### config.mk
export PLATFORM = asap7
export DESIGN_NAME = serial_adder_n_flat
export DESIGN_NICKNAME = d
export VERILOG_FILES = /design/src/rtl/serial_adder_n_if.sv /design/src/rtl/serial_adder_n.sv /design/src/flat_wrapper.sv
export SDC_FILE = /design/constraint.sdc
export NUM_CORES = 1
export LEC_CHECK = 0
export ABC_AREA = 1
export ABC_CLOCK_PERIOD_IN_PS = 520
export BUFFER_PORTS_ARGS = -buffer_cell BUFx2_ASAP7_75t_R
export CAP_MARGIN = 30
export CORE_MARGIN = 3
export CORE_UTILIZATION = 40
export CORNER = TC
export CTS_BUF_LIST = BUFx16f_ASAP7_75t_R
export CTS_CLUSTER_DIAMETER = 30
export DETAILED_ROUTE_END_ITERATION = 10
export PLACE_DENSITY = 0.69
export SETUP_SLACK_MARGIN = 15.0
export SLEW_MARGIN = 5
export SYNTH_ARGS = -nofsm -noshare
export SYNTH_HDL_FRONTEND = slang
export SYNTH_SLANG_ARGS = --single-unit
### constraint.sdc
# times in ps, capacitances in fF
create_clock -name clk -period 520 [get_ports clk]
set_input_delay 104 -clock clk [delete_from_list [all_inputs] [get_ports clk]]
set_output_delay 104 -clock clk [all_outputs]
set_load 2 [all_outputs]
### src/rtl/serial_adder_n_if.sv
// serial_adder_n_if: operand/result handshake bundle for serial_adder_n.
//   master: in_valid, a, b, cin, sub, out_ready  -> adder
//   slave : in_ready, out_valid, sum, cout, overflow -> source/sink
interface serial_adder_n_if #(
  parameter int WIDTH = 8
);
  logic             in_valid;
  logic             in_ready;
  logic [WIDTH-1:0] a;
  logic [WIDTH-1:0] b;
  logic             cin;
  logic             sub;
  logic             out_valid;
  logic             out_ready;
  logic [WIDTH-1:0] sum;
  logic             cout;
  logic             overflow;
  modport master (
    output in_valid, a, b, cin, sub, out_ready,
    input  in_ready, out_valid, sum, cout, overflow
  );
  modport slave (
    input  in_valid, a, b, cin, sub, out_ready,
    output in_ready, out_valid, sum, cout, overflow
  );
endinterface

### src/rtl/serial_adder_n.sv
// serial_adder_n: multi-cycle LSB-first add/subtract, BITS_PER_CYCLE bits per clock.
//   clk   : rising-edge clock
//   rst_n : asynchronous active-low reset
//   bus   : slave side of serial_adder_n_if (operands in, result out, valid/ready each way)
module serial_adder_n #(
  parameter int WIDTH          = 8,
  parameter int BITS_PER_CYCLE = 1
) (
  input  logic            clk,
  input  logic            rst_n,
  serial_adder_n_if.slave bus
);
  localparam int BPC = BITS_PER_CYCLE;
  localparam int N   = WIDTH / BPC;
  localparam int CW  = N > 1 ? $clog2(N) : 1;
  if (WIDTH < 2 || BPC < 1 || WIDTH % BPC != 0) begin : g_bad_params
    $error("serial_adder_n: BITS_PER_CYCLE must divide WIDTH and WIDTH must be >= 2");
  end
  typedef enum logic [1:0] {IDLE, RUN, DONE} state_t;
  state_t           r_state, w_state_nx;
  logic [CW-1:0]    r_cnt;
  logic             r_carry;
  logic [WIDTH-1:0] r_a, r_b, r_acc, r_sum;
  logic             r_cout, r_ovf;
  logic [BPC:0]     w_slice;
  logic             w_msb_cin;
  logic             w_last;
  logic [WIDTH-1:0] w_acc_nx;
  assign w_slice   = {1'b0, r_a[BPC-1:0]} + {1'b0, r_b[BPC-1:0]} + {{BPC{1'b0}}, r_carry};
  // carry into the slice's top bit recovered from its sum bit; in the last slice this is the carry into the MSB
  assign w_msb_cin = r_a[BPC-1] ^ r_b[BPC-1] ^ w_slice[BPC-1];
  // slice bits enter at the top so that after N slices the result is LSB-aligned
  assign w_acc_nx  = WIDTH'({w_slice[BPC-1:0], r_acc} >> BPC);
  assign w_last    = r_cnt == CW'(N - 1);
  always_ff @(posedge clk or negedge rst_n)
    if (!rst_n) r_state <= IDLE;
    else        r_state <= w_state_nx;
  always_comb begin
    w_state_nx    = r_state;
    bus.in_ready  = r_state == IDLE;
    bus.out_valid = r_state == DONE;
    case (r_state)
      IDLE:    w_state_nx = bus.in_valid ? RUN : IDLE;
      RUN:     w_state_nx = w_last ? DONE : RUN;
      DONE:    w_state_nx = bus.out_ready ? IDLE : DONE;
      default: w_state_nx = IDLE;
    endcase
  end
  always_ff @(posedge clk or negedge rst_n) begin
    if (!rst_n) begin
      r_cnt   <= '0;
      r_carry <= 1'b0;
      r_a     <= '0;
      r_b     <= '0;
      r_acc   <= '0;
      r_sum   <= '0;
      r_cout  <= 1'b0;
      r_ovf   <= 1'b0;
    end else if (r_state == IDLE && bus.in_valid) begin
      r_a     <= bus.a;
      r_b     <= bus.sub ? ~bus.b : bus.b;
      r_carry <= bus.sub | bus.cin;
      r_cnt   <= '0;
    end else if (r_state == RUN) begin
      r_a     <= r_a >> BPC;
      r_b     <= r_b >> BPC;
      r_carry <= w_slice[BPC];
      r_acc   <= w_acc_nx;
      r_cnt   <= w_last ? r_cnt : r_cnt + CW'(1);
      if (w_last) begin
        r_sum  <= w_acc_nx;
        r_cout <= w_slice[BPC];
        r_ovf  <= w_msb_cin ^ w_slice[BPC];
      end
    end
  end
  assign bus.sum      = r_sum;
  assign bus.cout     = r_cout;
  assign bus.overflow = r_ovf;
endmodule

### src/flat_wrapper.sv
// flat-port wrapper written by rule: the top's interface ports become plain ports
module serial_adder_n_flat 
#(
  parameter int WIDTH          = 8,
  parameter int BITS_PER_CYCLE = 1
)
  (clk, rst_n, bus_in_valid, bus_a, bus_b, bus_cin, bus_sub, bus_out_ready, bus_in_ready, bus_out_valid, bus_sum, bus_cout, bus_overflow);
  serial_adder_n_if #(.WIDTH(WIDTH)) bus_i ();
  input  logic clk;
  input  logic rst_n;
  input wire logic [$bits(bus_i.in_valid)-1:0] bus_in_valid;
  input wire logic [$bits(bus_i.a)-1:0] bus_a;
  input wire logic [$bits(bus_i.b)-1:0] bus_b;
  input wire logic [$bits(bus_i.cin)-1:0] bus_cin;
  input wire logic [$bits(bus_i.sub)-1:0] bus_sub;
  input wire logic [$bits(bus_i.out_ready)-1:0] bus_out_ready;
  output wire logic [$bits(bus_i.in_ready)-1:0] bus_in_ready;
  output wire logic [$bits(bus_i.out_valid)-1:0] bus_out_valid;
  output wire logic [$bits(bus_i.sum)-1:0] bus_sum;
  output wire logic [$bits(bus_i.cout)-1:0] bus_cout;
  output wire logic [$bits(bus_i.overflow)-1:0] bus_overflow;
  assign bus_i.in_valid = bus_in_valid;
  assign bus_i.a = bus_a;
  assign bus_i.b = bus_b;
  assign bus_i.cin = bus_cin;
  assign bus_i.sub = bus_sub;
  assign bus_i.out_ready = bus_out_ready;
  assign bus_in_ready = bus_i.in_ready;
  assign bus_out_valid = bus_i.out_valid;
  assign bus_sum = bus_i.sum;
  assign bus_cout = bus_i.cout;
  assign bus_overflow = bus_i.overflow;
  serial_adder_n #(.WIDTH(WIDTH), .BITS_PER_CYCLE(BITS_PER_CYCLE)) u_core (.clk(clk), .rst_n(rst_n), .bus(bus_i));
endmodule
### asap7_excerpts/config.mk
# Excerpt of asap7/config.mk
# A value set with ?= is a default, which the design's own settings replace.
export DONT_USE_CELLS          = *x1p*_ASAP7* *xp*_ASAP7*
export DONT_USE_CELLS          += SDF* ICG*
export MIN_ROUTING_LAYER       ?= M2
export MIN_CLK_ROUTING_LAYER   ?= M4
export MAX_ROUTING_LAYER       ?= M7
### asap7_excerpts/tech.lef
# Excerpt of asap7/lef/asap7_tech_1x_201209.lef
LAYER M2
  TYPE ROUTING ;
  DIRECTION HORIZONTAL ;
  WIDTH 0.018 ;
  PITCH 0.045 0.036 ;
END M2
LAYER M3
  TYPE ROUTING ;
  DIRECTION VERTICAL ;
  PITCH 0.036 ;
  WIDTH 0.018 ;
END M3
LAYER M4
  TYPE ROUTING ;
  DIRECTION HORIZONTAL ;
  PITCH 0.048 ;
  WIDTH 0.024 ;
END M4
LAYER M5
  TYPE ROUTING ;
  DIRECTION VERTICAL ;
  PITCH 0.048 ;
  WIDTH 0.024 ;
END M5
LAYER M6
  TYPE ROUTING ;
  DIRECTION HORIZONTAL ;
  PITCH 0.064 ;
  WIDTH 0.032 ;
END M6
LAYER M7
  TYPE ROUTING ;
  DIRECTION VERTICAL ;
  PITCH 0.064 ;
  WIDTH 0.032 ;
  TYPE ROUTING ;
  DIRECTION VERTICAL ;
END M7
# Excerpt of asap7/lef/asap7sc7p5t_28_R_1x_220121a.lef
SITE asap7sc7p5t
  CLASS CORE ;
  SIZE 0.054 BY 0.270 ;
END asap7sc7p5t
### asap7_excerpts/setRC.tcl
# Excerpt of asap7/setRC.tcl
# kohm/um and fF/um, for estimates until the routed wires are extracted.
set_layer_rc -layer M2 -resistance 4.62311E-02 -capacitance 1.84542E-01
set_layer_rc -layer M3 -resistance 3.63251E-02 -capacitance 1.53955E-01
set_layer_rc -layer M4 -resistance 2.03083E-02 -capacitance 1.89434E-01
set_layer_rc -layer M5 -resistance 1.93005E-02 -capacitance 1.71593E-01
set_layer_rc -layer M6 -resistance 1.18619E-02 -capacitance 1.76146E-01
set_layer_rc -layer M7 -resistance 1.25311E-02 -capacitance 1.47030E-01
set_wire_rc -signal -resistance 3.23151E-02 -capacitance 1.73323E-01
set_wire_rc -clock -resistance 5.13971E-02 -capacitance 1.44549E-01
### asap7_excerpts/cells.lib
/* Parts of the Liberty data used for synthesis and timing (excerpt, values as in the source).
   Cells: for some kinds of gate, the type with the most total area after synthesis of the first
   run. It also covers part of the worst setup path after layout of the first run. Some of that
   path's arcs have their delay table, with only the index points near the path's slews and loads.
   Where several tables fit an arc's edges, the slowest sets its delay; tables that set no delay on
   this path are left out. The other tables are samples, cut to their first index points. All files
   have the units and conditions of the first. Other cells, attributes and tables are omitted. */
/* asap7/lib/NLDM/asap7sc7p5t_INVBUF_RVT_TT_nldm_220122.lib.gz */
library (asap7sc7p5t_INVBUF_RVT_TT_nldm_211120) {
  delay_model : table_lookup;
  capacitive_load_unit (1,ff);
  leakage_power_unit : "1pW";
  time_unit : "1ps";
  voltage_unit : "1V";
  nom_temperature : 25;
  nom_voltage : 0.7;
  operating_conditions (PVT_0P7V_25C) {
    process : 1;
    temperature : 25;
    voltage : 0.7;
  }
  lu_table_template (delay_template_7x7_x1) {
    variable_1 : input_net_transition;
    variable_2 : total_output_net_capacitance;
  }
  cell (INVx3_ASAP7_75t_R) {
    area : 0.0729;
    pin (Y) {
      direction : output;
      function : "!A";
      timing () {
        related_pin : "A";
        timing_sense : negative_unate;
        timing_type : combinational;
        cell_fall (delay_template_7x7_x1) {
          index_1 ("80, 160");
          index_2 ("1.44, 2.88");
          values ( \
            "14.0775, 19.1248", \
            "18.0532, 24.9279" \
          );
        }
      }
    }
    pin (A) {
      direction : input;
      capacitance : 1.76686;
    }
  }
}
/* asap7/lib/NLDM/asap7sc7p5t_OA_RVT_TT_nldm_211120.lib.gz */
library (asap7sc7p5t_OA_RVT_TT_nldm_211120) {
  lu_table_template (delay_template_7x7_x1) {
    variable_1 : input_net_transition;
    variable_2 : total_output_net_capacitance;
  }
  cell (OAI21x1_ASAP7_75t_R) {
    area : 0.11664;
    leakage_power () {
      value : 140.085;
    }
    pin (Y) {
      direction : output;
      function : "(!A1 * !A2) + (!B)";
      timing () {
        related_pin : "B";
        timing_sense : negative_unate;
        timing_type : combinational;
        when : "(!A1 * A2)";
        cell_rise (delay_template_7x7_x1) {
          index_1 ("20, 40");
          index_2 ("0.72, 1.44");
          values ( \
            "10.0604, 12.2765", \
            "13.3827, 16.5399" \
          );
        }
      }
    }
    pin (A1) {
      direction : input;
      capacitance : 1.1124;
    }
    pin (A2) {
      direction : input;
      capacitance : 0.952497;
    }
    pin (B) {
      direction : input;
      capacitance : 1.25069;
    }
  }
}
/* asap7/lib/NLDM/asap7sc7p5t_SEQ_RVT_TT_nldm_220123.lib */
library (asap7sc7p5t_SEQ_RVT_TT_nldm_220123) {
  lu_table_template (delay_template_7x7) {
    variable_1 : input_net_transition;
    variable_2 : total_output_net_capacitance;
  }
  power_lut_template (passive_power_template_7x1) {
    variable_1 : input_transition_time;
  }
  cell (DFFASRHQNx1_ASAP7_75t_R) {
    area : 0.37908;
    leakage_power () {
      value : 288.555;
    }
    pin (QN) {
      direction : output;
      function : "IQN";
      timing () {
        related_pin : "CLK";
        timing_sense : non_unate;
        timing_type : rising_edge;
        cell_rise (delay_template_7x7) {
          index_1 ("5, 10, 20, 40");
          index_2 ("2.88, 5.76, 11.52");
          values ( \
            "65.0016, 79.1087, 103.387", \
            "66.7304, 80.8384, 105.117", \
            "70.0939, 84.197, 108.496", \
            "75.668, 89.7751, 114.05" \
          );
        }
      }
    }
    pin (CLK) {
      direction : input;
      capacitance : 0.462899;
      internal_power () {
        when : "(!D * !RESETN * !SETN * !QN)";
        rise_power (passive_power_template_7x1) {
          index_1 ("5, 10, 20");
          values ( \
            "0.267014, 0.264108, 0.259228" \
          );
        }
      }
    }
    pin (D) {
      direction : input;
      capacitance : 0.561679;
    }
    pin (RESETN) {
      direction : input;
      capacitance : 0.73979;
    }
    pin (SETN) {
      direction : input;
      capacitance : 1.07945;
    }
    ff (IQN,IQNN) {
      clear : "!SETN";
      clocked_on : "CLK";
      next_state : "!D";
      preset : "!RESETN";
    }
  }
}
/* asap7/lib/NLDM/asap7sc7p5t_SIMPLE_RVT_TT_nldm_211120.lib.gz */
library (asap7sc7p5t_SIMPLE_RVT_TT_nldm_211120) {
  lu_table_template (delay_template_7x7_x1) {
    variable_1 : input_net_transition;
    variable_2 : total_output_net_capacitance;
  }
  power_lut_template (power_template_7x7_x1) {
    variable_1 : input_transition_time;
    variable_2 : total_output_net_capacitance;
  }
  cell (NAND2x1_ASAP7_75t_R) {
    area : 0.08748;
    leakage_power () {
      value : 91.2355;
    }
    pin (Y) {
      direction : output;
      function : "(!A) + (!B)";
      timing () {
        related_pin : "B";
        timing_sense : negative_unate;
        timing_type : combinational;
        cell_fall (delay_template_7x7_x1) {
          index_1 ("80, 160");
          index_2 ("0.72, 1.44");
          values ( \
            "15.9811, 21.3879", \
            "19.2702, 26.6206" \
          );
        }
      }
      internal_power () {
        related_pin : "B";
        rise_power (power_template_7x7_x1) {
          index_1 ("5, 10, 20");
          index_2 ("0.72, 1.44");
          values ( \
            "0.193895, 0.201608", \
            "0.186267, 0.19231", \
            "0.178721, 0.183319" \
          );
        }
      }
    }
    pin (A) {
      direction : input;
      capacitance : 0.990183;
    }
    pin (B) {
      direction : input;
      capacitance : 0.990331;
    }
  }
  cell (NOR2x2_ASAP7_75t_R) {
    area : 0.1458;
    pin (Y) {
      direction : output;
      function : "(!A * !B)";
      timing () {
        related_pin : "A";
        timing_sense : negative_unate;
        timing_type : combinational;
        cell_rise (delay_template_7x7_x1) {
          index_1 ("20, 40");
          index_2 ("5.76, 11.52, 23.04");
          values ( \
            "22.3175, 33.6461, 56.1678", \
            "27.1956, 38.9716, 61.5099" \
          );
        }
      }
      timing () {
        related_pin : "B";
        timing_sense : negative_unate;
        timing_type : combinational;
        cell_rise (delay_template_7x7_x1) {
          index_1 ("20, 40");
          index_2 ("23.04, 46.08");
          values ( \
            "55.6265, 100.49", \
            "62.1807, 107.256" \
          );
        }
      }
    }
    pin (A) {
      direction : input;
      capacitance : 1.93079;
    }
    pin (B) {
      direction : input;
      capacitance : 2.05083;
    }
  }
}
== Yosys cells after proc, flatten, opt, wreduce, memory -nomap -nowiden ==
Index checks and enable logic that the tools add are counted.

* Bits in registers: 40
* Bits in latches: 0
* Bits in writable memories: 0
* Bits in read-only memories: 0
* Bits of input ports: 22
* Output and inout bits: 12
* Word-level logic and storage cells: 42
* Memories kept: 0

* Add/sub/neg operators: 3
* Multipliers: 0
* Div/mod/pow operators: 0
* Order comparisons: 0
* Eq/ne operators: 4
* Shifts and indexed selects: 0
* Multiplexer cells: 14
* Bitwise logic cells: 6
* Reductions and logical operators: 6

{| class="wikitable"
|+ Operators with widths
! kind !! count
|-
| 8-bit 2-to-1 mux || 5
|-
| 3-bit 2-to-1 mux || 3
|-
| 8-bit NOT || 1
|-
| 2-bit case mux with 3 select lines || 1
|-
| 2-bit 2-to-1 mux || 2
|-
| 2-bit AND reduction || 2
|-
| 3-bit by 1-bit adder with 3-bit output (second input constant) || 1
|-
| 3-bit == test (second input constant) || 1
|-
| 1-bit 2-to-1 mux || 3
|-
| 3-bit AND reduction || 1
|-
| 1-bit XOR || 3
|-
| 1-bit by 1-bit adder with 2-bit output || 1
|-
| 2-bit by 1-bit adder with 2-bit output || 1
|-
| 2-bit by 1-bit == test with 1-bit output (second input constant) || 1
|-
| 2-bit == test (second input constant) || 1
|-
| 2-bit zero test || 1
|-
| 2-bit inequality test (second input constant) || 1
|-
| 2-bit nonzero test || 1
|-
| 1-bit logical AND || 1
|-
| 1-bit NOT || 1
|-
| 1-bit bitwise OR || 1
|}

== Logic depth before layout (Yosys ltp) ==
Gate-level depths: netlist of the first run.

* Word-level depth: 4
* Mapped depth: 7
* Gate-level depth less buffers: 6

== Least setup slack after synthesis of the first run ==
OpenSTA, ideal clock, no wires.

* Path kind: input to register
* Start point: in bus_in_valid
* End point: reg u_core.r_b[0]
* Arrival: 204.4 ps
* Setup slack: 289.1 ps
* Cell stages on the path: 4
* Buffers on the path: 1
* Path through: OAI21x1 BUFx6f AOI22x1 OAI21x1

* Longest elaborated chain between the ends: 2
* Elaborated cells on any way between the ends: 3
* Classes of those cells: 1 x mux; 2 x reduce/logical

{| class="wikitable"
|+ RTL lines
! item !! line !! text
|-
| from (decl) || flat_wrapper.sv:11 || <nowiki>input wire logic [$bits(bus_i.in_valid)-1:0] bus_in_valid;</nowiki>
|-
| 1-bit logical AND (*) || serial_adder_n.sv:59 || <nowiki>end else if (r_state == IDLE && bus.in_valid) begin</nowiki>
|-
| 8-bit 2-to-1 mux / 2-bit nonzero test (equally long branches) || - ||
|-
| to (signal assigned) || serial_adder_n.sv:61 || <nowiki>r_b <= bus.sub ? ~bus.b : bus.b;</nowiki>
|-
| to (signal assigned) || serial_adder_n.sv:66 || <nowiki>r_b <= r_b >> BPC;</nowiki>
|-
| to (decl) || serial_adder_n.sv:23 || <nowiki>logic [WIDTH-1:0] r_a, r_b, r_acc, r_sum;</nowiki>
|}

Mark *: on every way between the ends. The rest lies on a longest branch, timed or not.
A chain may end at the register's enable or synchronous reset.

== Final worst setup path of the first run ==
* Start point: reg u_core.r_state[1]
* End point: reg u_core.r_cout (netlist: u_core.bus.cout)

* Longest elaborated chain between the ends: 4
* Elaborated cells on any way between the ends: 5
* Classes of those cells: 1 x eq/ne; 1 x bitwise; 3 x reduce/logical

{| class="wikitable"
|+ RTL lines
! item !! line !! text
|-
| from (decl) || serial_adder_n.sv:20 || <nowiki>state_t r_state, w_state_nx;</nowiki>
|-
| from (signal assigned) || serial_adder_n.sv:37 || <nowiki>else r_state <= w_state_nx;</nowiki>
|-
| 2-bit zero test || serial_adder_n.sv:59 ||
|-
| 1-bit logical AND || serial_adder_n.sv:59 ||
|-
| 1-bit NOT (no source line) || - ||
|-
| 3-bit AND reduction (no source line) (*) || - ||
|-
| to (signal assigned) || serial_adder_n.sv:72 || <nowiki>r_cout <= w_slice[BPC];</nowiki>
|-
| to (decl) || serial_adder_n.sv:24 || <nowiki>logic r_cout, r_ovf;</nowiki>
|}

Marked as above.

== Use of the excerpt's cells after synthesis of the first run ==
{| class="wikitable"
|+ Instances and area
! cell type !! count !! area of all instances (µm²)
|-
| DFFASRHQNx1 || 39 || 14.784
|-
| NAND2x1 || 37 || 3.237
|-
| OAI21x1 || 20 || 2.333
|-
| NOR2x2 || 2 || 0.292
|-
| INVx3 || 1 || 0.073
|-
| types not in the excerpt (21) || 106 || 9.842
|-
| all cells || 205 || 30.560
|}

== Slew, load and delay along the final worst setup path of the first run ==
Extracted parasitics: loads include the wires, and delays are computed at the effective capacitance, not at the whole load.

* Path kind: register to register
* Launch clock arrival: 39.4 ps

{| class="wikitable"
|+ Arcs
! cell type !! arc !! transitions !! wire delay to the input (ps) !! input transition (ps) !! fanout !! output load (fF) !! cell delay (ps)
|-
| DFFASRHQNx1 || CLK->QN || rise->rise || 0.0 || 10.9 || 8 || 8.03 || 90.4
|-
| INVx3 || A->Y || rise->fall || 0.5 || 85.0 || 1 || 2.10 || 16.6
|-
| NOR2x2 || B->Y || fall->rise || 0.2 || 20.4 || 25 || 29.04 || 63.4
|-
| INVx4 || A->Y || rise->fall || 1.6 || 141.9 || 6 || 5.77 || 28.5
|-
| NOR2x2 || A->Y || fall->rise || 0.3 || 35.8 || 17 || 17.65 || 48.4
|-
| NAND2x1 || B->Y || rise->fall || 3.2 || 87.0 || 1 || 1.30 || 20.7
|-
| OAI21x1 || B->Y || fall->rise || 0.1 || 26.1 || 1 || 0.65 || 10.8
|}

* Arrival: 324.1 ps
* Data required time: 539.0 ps
* Setup slack: 215.0 ps

==> qor.csv, run 1 <==
metric;value;unit
status;completed;
CTS Buf Count;5;
most common cell after layout, fill and taps aside;INVx1;
post-synthesis sequential area ratio;0.484;
n_diodes;0;
Critical Path Start Type;register;
worst skew pair latency;40;ps
hold_buf cts;0;
# IOs;34;
DP Worst Slack;206;ps
critical path class;reg2reg;
largest fanout on the critical path;25;
peak supply drop;2.77;mV
via count;1779;
initial DRC count;58;
Static Leak;23.2;nW
worst path arrival time;324;ps
Syn. warnings;1;
Hold Path Class;reg2reg;
Max Cap Violations;0;
crit path cell chain;INVx3 > NOR2x2 > INVx4 > NOR2x2 > NAND2x1 > OAI21x1;
WL/cell;1.52;um
DRT Wirelength;514;um
DIE AREA;217;um2
GRT overflow;0;
maximum buffer depth of the clock tree;2;
RSZ-0062 raised after global routing;false;
total clock sinks;39;
Final ANT Viol Nets;0;
Finished Core Util;0.514;
row count;31;
drt first pass iters;4;
fraction of layout cells with a size suffix above 1;0.224;
post-layout min period;305;ps
fin nets;299;
area share of the largest cell type after synthesis;0.484;
synth-to-layout area growth;22.4;%
Vias/cell;5.25;
Multi-input gate area;12.8;um2
GPL Wtd Cong;0.545;
TritonCTS clock tree;done;
post-synthesis cell type count;26;
slowest cell on the critical path;DFFASRHQNx1;
Clock Skew;1.81;ps
Synth Instances;205;
Avg Cell Area, Syn;0.149;um2
final setup violation count;0;
Max Fclk;3.28;GHz
GRT Util Overall;0.0311;
global-route wire length before repair;866;um
headroom to the max-slew limit;0.404;
Post-CTS Setup Inserts;0;
Final period util;0.587;
fillcell total;408;
depth of the CTS H-tree;2;
die width;14.7;um
post-CTS sizing;0;
Worst-path clk slew;11;ps
#FFs+latches synth;39;
largest net degree at the start of global routing;40;
DRC errors left;0;
final setup TNS;0;ps
vias in the first global route;1789;
Slew @ Worst Pin;191;ps
crit-path most repeated cell;NOR2x2;
commonest cells after routing, fill and taps aside;40 x INVx1, 39 x DFFASRHQNx1, 39 x TIEHIx1;
Worst Path Required;539;ps
Cell Area, Synth;30.6;um2
area leader, netlist;DFFASRHQNx1;
final setup margin;215;ps
Seq. cell area;14.8;um2
Synth area leaders;DFFASRHQNx1 48%, NAND2x1 11%, OAI21x1 7.6%;
final slew viol count;0;
Initial Util;0.420;
Die H;14.7;um
Critical Path Max Stage Delay;90;ps
PortBufs;33;
clock root cell;BUFx16f;
core area;72.8;um2
dpl hpwl;401;um
element type at the critical path end;register;
Power Density;13100;mW/mm2
Hold Fails Final Rpt;0;
hold slack;56.0;ps
==> power by group <==
part           internal, mW  switching, mW
logic                0.0835          0.135
registers             0.140         0.0263
clock network        0.0688         0.0380
total                 0.292          0.199
==> critical path, delay by kind of cell (launching register included) <==
kind            cells  cell delay [ps]
simple gates        3              132
flops               1               90
buf+inv             2               45
compound gates      1               11
==> synth_stat cells <==
cell type,n
AO21x1,9
AND3x1,3
FAx1,1
NOR2x1,7
BUFx12f,1
NOR3x1,1
NAND2x1,37
OR2x2,1
INVx4,1
AO22x2,2
AOI21x1,3
TIEHIx1,1
INVx2,2
NAND3x1,7
OAI21x1,20
DFFASRHQNx1,39
XNOR2x2,7
BUFx3,2
AND2x2,2
AOI22x1,9
BUFx6f,2
XOR2x2,3
INVx1,40
INVx3,1
BUFx2,2
NOR2x2,2
==> final timing paths <==
check                                  start                end  slack, ps  cells past startpoint
min                        u_core.bus.sum[0]  u_core.bus.sum[0]         56                      1
max reg2reg                u_core.r_state[1]    u_core.bus.cout        215                      6
min reg2reg                u_core.bus.sum[0]  u_core.bus.sum[0]         56                      1
max in group asynchronous              rst_n    u_core.r_cnt[1]        387                      1
min in group asynchronous              rst_n      u_core.r_a[1]         89                      1
max                        u_core.r_state[1]    u_core.bus.cout        215                      6
==> layout make-up <==
type / instances / share of cell area
clock buffers: 5 / 0.0429
clock inverters: 3 / 0.00624
inverters: 44 / 0.0542
multi-input cells: 114 / 0.343
flip-flops and latches: 39 / 0.395
well taps: 62 / 0.0483
tie cells: 39 / 0.0456
repair buffers: 33 / 0.0643
==> registers in the layout (all words and copies together), names as in the netlist <==
register             count
u_core.bus.cout          1
u_core.r_state           2
u_core.r_acc             7
u_core.bus.sum           8
u_core.r_cnt             3
u_core.r_b               8
u_core.r_a               8
u_core.r_carry           1
u_core.bus.overflow      1
==> kinds of logic (layout without fill, tap and decap cells) <==
family	after synthesis	count (layout)	synth area share
XOR/XNOR	10	10	0.0525
adder cells (fa/ha/maj)	1	1	0.00668
buffers and inverters	51	85	0.0949
other	1	39	0.00143
AND/OR/NAND/NOR	60	60	0.195
flip-flops	39	39	0.484
AO/OA/AOI/OAI	43	43	0.166
==> through the flow <==
| step | area [um2] | std cells | power (mW) |
|---|---|---|---|
| after floorplan | 32.2 | 243 | 0.361 |
| after global placement | 35.6 | 331 | 0.386 |
| after detailed placement | 35.6 | 331 | 0.389 |
| after CTS | 37.4 | 339 | 0.497 |
| after global routing | 37.4 | 339 | 0.514 |
| final | 37.4 | 339 | 0.491 |
==> metal layers <==
| layer | track usage | vias to the layer above | routed length [um] |
|---|---|---|---|
| M4 | 0.0241 | 18 | 67 |
| M7 | 0 | - | 0 |
| M1 | - | 728 | - |
| M6 | 0 | 0 | 0 |
| M5 | 0.0138 | 0 | 31 |
| M3 | 0.0530 | 76 | 219 |
| M2 | 0.0636 | 957 | 195 |
Note: power is estimated with default switching activity, not from simulation.
==> run 2, diff against run 1 <==
Settings changed: ABC_CLOCK_PERIOD_IN_PS 520 to 255, PLACE_DENSITY 0.69 to 0.71.
Clock period 520 ps to 255 ps, I/O delays scaled along.
==> run 2 against run 1 <==
Clock power is 95% higher. Sequential power is 98% higher. Combinational power is 120% higher. Routed wire length is 2.5% higher. Clock skew is 0.47 ps higher. Hold slack worse by 25 ps. Design area is 2.5% higher. Flip-flop and latch count stayed put.
==> qor.csv, run 2 (synthesis gave the netlist of run 1 again) <==
metric;value;unit;change
n_diodes;0;;unchanged
Slew @ Worst Pin;186;ps;-4.48 ps
final slew viol count;0;;unchanged
GPL Wtd Cong;0.512;;-6.1%
fraction of layout cells with a size suffix above 1;0.247;;+0.0236
RSZ-0062 raised after global routing;false;;
most common cell after layout, fill and taps aside;INVx1;;
top routing layer used;M5;;
DRC errors left;0;;unchanged
status;completed;;
Worst Hold Depth;2;;+1
WL/cell;1.51;um;-0.41%
maximum buffer depth of the clock tree;2;;unchanged
DRT Wirelength;527;um;+2.5%
clock root cell;BUFx16f;;
# placed instances;338;;+2.1%
DIE AREA;217;um2;unchanged
worst skew pair latency;40;ps;about the same
Max Fclk;4.34;GHz;
CTS Buf Count;5;;unchanged
fillcell total;378;;-7.4%
final setup TNS;0;ps;unchanged
TritonCTS clock tree;done;;
synth-to-layout area growth;25.4;%;
via count;1858;;+4.4%
largest net degree at the start of global routing;40;;unchanged
Critical Path Start Type;register;;
# IOs;34;;unchanged
fin cells;349;;+2.9%
commonest cells after routing, fill and taps aside;41 x INVx1, 39 x DFFASRHQNx1, 39 x TIEHIx1;;
critical path class;reg2out;;
R2R cell count;4;;-2
vias in the first global route;1786;;-0.17%
post-layout min period;230;ps;
element type at the critical path end;output pin;;
M3 routed WL;231;um;+5.5%
hold_buf cts;0;;unchanged
Worst-path clk slew;11;ps;about the same
final setup violation count;0;;unchanged
Die H;14.7;um;unchanged
Hold Fails Final Rpt;0;;unchanged
peak supply drop;6.75;mV;+140%
depth of the CTS H-tree;2;;unchanged
Vias/cell;5.32;;+1.4%
Placed Area;36.2;um2;+1.9%
global-route wire length before repair;897;um;+3.6%
Clock Skew;2.28;ps;+0.469 ps
core area;72.8;um2;unchanged
Power Density;26800;mW/mm2;+100%
Final ANT Viol Nets;0;;unchanged
initial DRC count;28;;-52%
GRT Util Overall;0.0319;;+0.000793
Initial Util;0.420;;unchanged
Hold Path Class;in2reg;;
total clock sinks;39;;unchanged
Reg-to-Reg Start;u_core.r_state[0];;
worst path arrival time;179;ps;-145 ps
PortBufs;33;;unchanged
M4 WL;62;um;-7.5%
Final period util;0.904;;
row count;31;;unchanged
largest fanout on the critical path;4;;-84%
Critical Path Start;u_core.r_state[1];;
M2 Routed Length;210;um;+7.7%
Static Leak;24.7;nW;+6.4%
Max Cap Violations;0;;unchanged
headroom to the max-slew limit;0.418;;+0.0140
Worst Path Required;204;ps;-335 ps
fin nets;309;;+3.3%
drt first pass iters;2;;-2
Final Instance Area;38.3;um2;+2.5%
dpl hpwl;403;um;+0.55%
die width;14.7;um;unchanged
hold path startpoint;bus_a[7];;
GRT overflow;0;;unchanged
-- run 2: cell count changes in the layout (fill, tap and decap cells not counted) --
cell    before  now
BUFx3        0    8
BUFx6f       0    2
INVx1       40   41
INVx2        2    4
INVx3        3    1
INVx4        2    1
-- run 2: final timing paths --
| check | slack (ps) | to |
|---|---|---|
| max | 25 | bus_in_ready |
| min | 31 | u_core.r_a[7] |
| max reg2reg | 25 | u_core.r_state[0] |
| min reg2reg | 56 | u_core.bus.sum[5] |
| max in group asynchronous | 171 | u_core.r_state[0] |
| min in group asynchronous | 37 | u_core.bus.sum[2] |
-- run 2: cell type report --
type,count,area [um2],area share
flip-flops and latches,39,14.8,0.386
multi-input cells,114,12.8,0.335
repair buffers,43,3.40,0.0887
inverters,44,2.03,0.0529
well taps,62,1.81,0.0472
tie cells,39,1.71,0.0445
clock buffers,5,1.60,0.0419
clock inverters,3,0.160,0.00419
-- run 2: stage by stage --
stage | hold slack, ps | setup slack (ps) | utilization | power [mW]
final | 30.7 | 24.6 | 0.527 | 1.03
after global placement | 56.6 | 22.2 | 0.498 | 0.808
after detailed placement | 56.9 | 18.7 | 0.498 | 0.814
after CTS | 30.3 | 16.7 | 0.523 | 1.03
after floorplan | 29.8 | 27.1 | - | 0.737
after global routing | 29.6 | 17.5 | 0.527 | 1.08
-- run 2: timing repair --
action / in CTS / in global routing
gates resized for setup: 0 / 0
setup endpoints to repair: 1 / 2
setup buffers: 1 / 2
gates cloned: 0 / 0
-- run 2: critical path: stages, from the launching register on --
cell         delay (ps)
DFFASRHQNx1          66
BUFx3                30
AND2x2               22
BUFx2                21
-- run 2: where the power goes --
| group | leakage [nW] | switching [mW] | internal [mW] |
|---|---|---|---|
| clock network | 2.69 | 0.0717 | 0.138 |
| registers | 6.39 | 0.0440 | 0.285 |
| logic | 15.6 | 0.293 | 0.195 |
-- run 2: per-layer routing --
layer / track usage / vias up
M7: 0 / -
M6: 0 / 0
M5: 0.0116 / 0
M4: 0.0233 / 19
M3: 0.0557 / 56
M2: 0.0671 / 1035
M1: - / 748
==> run 3, diff against run 2 <==
==> constraint.sdc (replaced) <==
# times in ps, capacitances in fF
create_clock -name clk -period 255 [get_ports clk]
set_input_delay 25.5 -clock clk [delete_from_list [all_inputs] [get_ports clk]]
set_output_delay 25.5 -clock clk [all_outputs]
set_load 2 [all_outputs]
==> run 3 against run 2 <==
Maximum frequency up 3.3%. Final cell count down 0.86%. Die area unchanged. Routed wire length down 1.3%. Non-clock buffer count down 2. Utilization down 0.36 points. Count of clock-buffer cells in the layout unchanged.
==> qor.csv, run 3 (synthesis gave the netlist of run 1 again) <==
metric;value;unit;change
status;completed;;
hold slack;5.52;ps;-25.2 ps
M3 routed WL;230;um;-0.43%
Max Fclk;4.48;GHz;+3.3%
Hold Path Class;in2reg;;
# placed instances;337;;-0.30%
PortBufs;33;;unchanged
Hold Fails Final Rpt;0;;unchanged
critical path class;reg2reg;;
RSZ-0062 raised after global routing;false;;
final slew viol count;0;;unchanged
headroom to the max-slew limit;0.459;;+0.0408
crit path cell chain;NOR2x2 > BUFx4 > OAI21x1 > NAND2x1 > AOI21x1;;
worst skew pair latency;40;ps;about the same
Die H;14.7;um;unchanged
WL/cell;1.50;um;-0.47%
drt first pass iters;3;;+1
core area;72.8;um2;unchanged
CTS Buf Count;5;;unchanged
initial DRC count;23;;-18%
Worst Hold Depth;2;;unchanged
DIE AREA;217;um2;unchanged
M2 Routed Length;196;um;-6.7%
Final ANT Viol Nets;0;;unchanged
Placed Area;36.1;um2;-0.24%
Critical Path Max Stage Delay;72;ps;+6 ps
dpl hpwl;411;um;+1.9%
M4 WL;71;um;+15%
Worst Path Required;278;ps;+74 ps
peak supply drop;6.33;mV;-6.2%
die width;14.7;um;unchanged
largest net degree at the start of global routing;40;;unchanged
fin nets;307;;-0.65%
Slew @ Worst Pin;173;ps;-13.1 ps
# IOs;34;;unchanged
fin cells;346;;-0.86%
R2R cell count;5;;+1
worst path arrival time;246;ps;+66 ps
Static Leak;24.1;nW;-2.1%
Power Density;26700;mW/mm2;-0.16%
Final Instance Area;38.1;um2;-0.68%
global-route wire length before repair;857;um;-4.5%
synth-to-layout area growth;24.5;%;
Critical Path Start Type;register;;
GPL Wtd Cong;0.518;;+1.2%
TritonCTS clock tree;done;;
total clock sinks;39;;unchanged
Max Cap Violations;0;;unchanged
vias in the first global route;1797;;+0.62%
Final period util;0.875;;-0.0285
clock root cell;BUFx16f;;
top routing layer used;M5;;
via count;1788;;-3.8%
most common cell after layout, fill and taps aside;INVx1;;
fraction of layout cells with a size suffix above 1;0.243;;-0.00443
Vias/cell;5.17;;-2.9%
fillcell total;402;;+6.3%
Clock Skew;3.09;ps;+0.804 ps
commonest cells after routing, fill and taps aside;40 x INVx1, 39 x DFFASRHQNx1, 39 x TIEHIx1;;
final setup TNS;0;ps;unchanged
GRT Util Overall;0.0305;;-0.00139
element type at the critical path end;register;;
Worst-path clk slew;11;ps;about the same
maximum buffer depth of the clock tree;2;;unchanged
post-layout min period;223;ps;-7.27 ps
GRT overflow;0;;unchanged
n_diodes;0;;unchanged
DRT Wirelength;520;um;-1.3%
WP buf/inv;1;;-1
final setup violation count;0;;unchanged
delay-heaviest family, CP;flip-flops;;
row count;31;;unchanged
depth of the CTS H-tree;2;;unchanged
Initial Util;0.420;;unchanged
slowest cell on the critical path;DFFASRHQNx1;;
largest fanout on the critical path;24;;+20
Crit. path cell count;5;;+2
Design Power;1.02;mW;-0.84%
DRC errors left;0;;unchanged
[run 3: changes by cell type in the layout (fill, tap and decap cells not counted)]
| cell | delta |
|---|---|
| BUFx6f | -1 |
| BUFx4 | +1 |
| INVx1 | -1 |
| BUFx3 | -2 |
[run 3: what timing repair did]
| action | 4_1_cts | 5_1_grt |
|---|---|---|
| setup endpoints to repair | 0 | 2 |
| hold buffers | 0 | 0 |
| setup buffers | 0 | 2 |
| resized for setup | 0 | 1 |
[run 3: final timing paths]
path | from | to | slack [ps]
max | u_core.r_state[0] | u_core.r_cnt[0] | 32
min | bus_a[7] | u_core.r_a[7] | 6
max reg2reg | u_core.r_state[0] | u_core.r_cnt[0] | 32
min reg2reg | u_core.bus.sum[1] | u_core.bus.sum[1] | 56
max in group asynchronous | rst_n | u_core.r_b[1] | 201
min in group asynchronous | rst_n | u_core.bus.overflow | 17
[run 3: through the flow]
step | worst slack [ps] | utilization
floorplan | 27.1 | -
global placement | 23.4 | 0.497
detailed placement | 18.8 | 0.497
CTS | 20.9 | 0.520
global route | 22.9 | 0.523
finish | 31.8 | 0.523
[run 3: report_power, final]
part,switching [mW],internal [mW]
sequential,0.0435,0.285
clock,0.0710,0.137
combinational,0.290,0.191
[run 3: layer usage]
layer	vias to the layer above	GRT usage
M1	743	-
M6	0	0
M3	60	0.0565
M4	14	0.0246
M5	0	0.0101
M2	971	0.0593
M7	-	0
[run 3: worst register-to-register path, stage by stage (launching register included)]
cell	delay (ps)
DFFASRHQNx1	72
NOR2x2	25
BUFx4	54
OAI21x1	25
NAND2x1	17
AOI21x1	14
[run 3: area by class of cell]
class,instances,area [um2],area share
inverters,44,2.03,0.0533
well taps,62,1.81,0.0475
clock inverters,2,0.117,0.00307
tie cells,39,1.71,0.0448
repair buffers,41,3.18,0.0835
clock buffers,5,1.60,0.0421
multi-input cells,114,12.8,0.337
flip-flops and latches,39,14.8,0.389
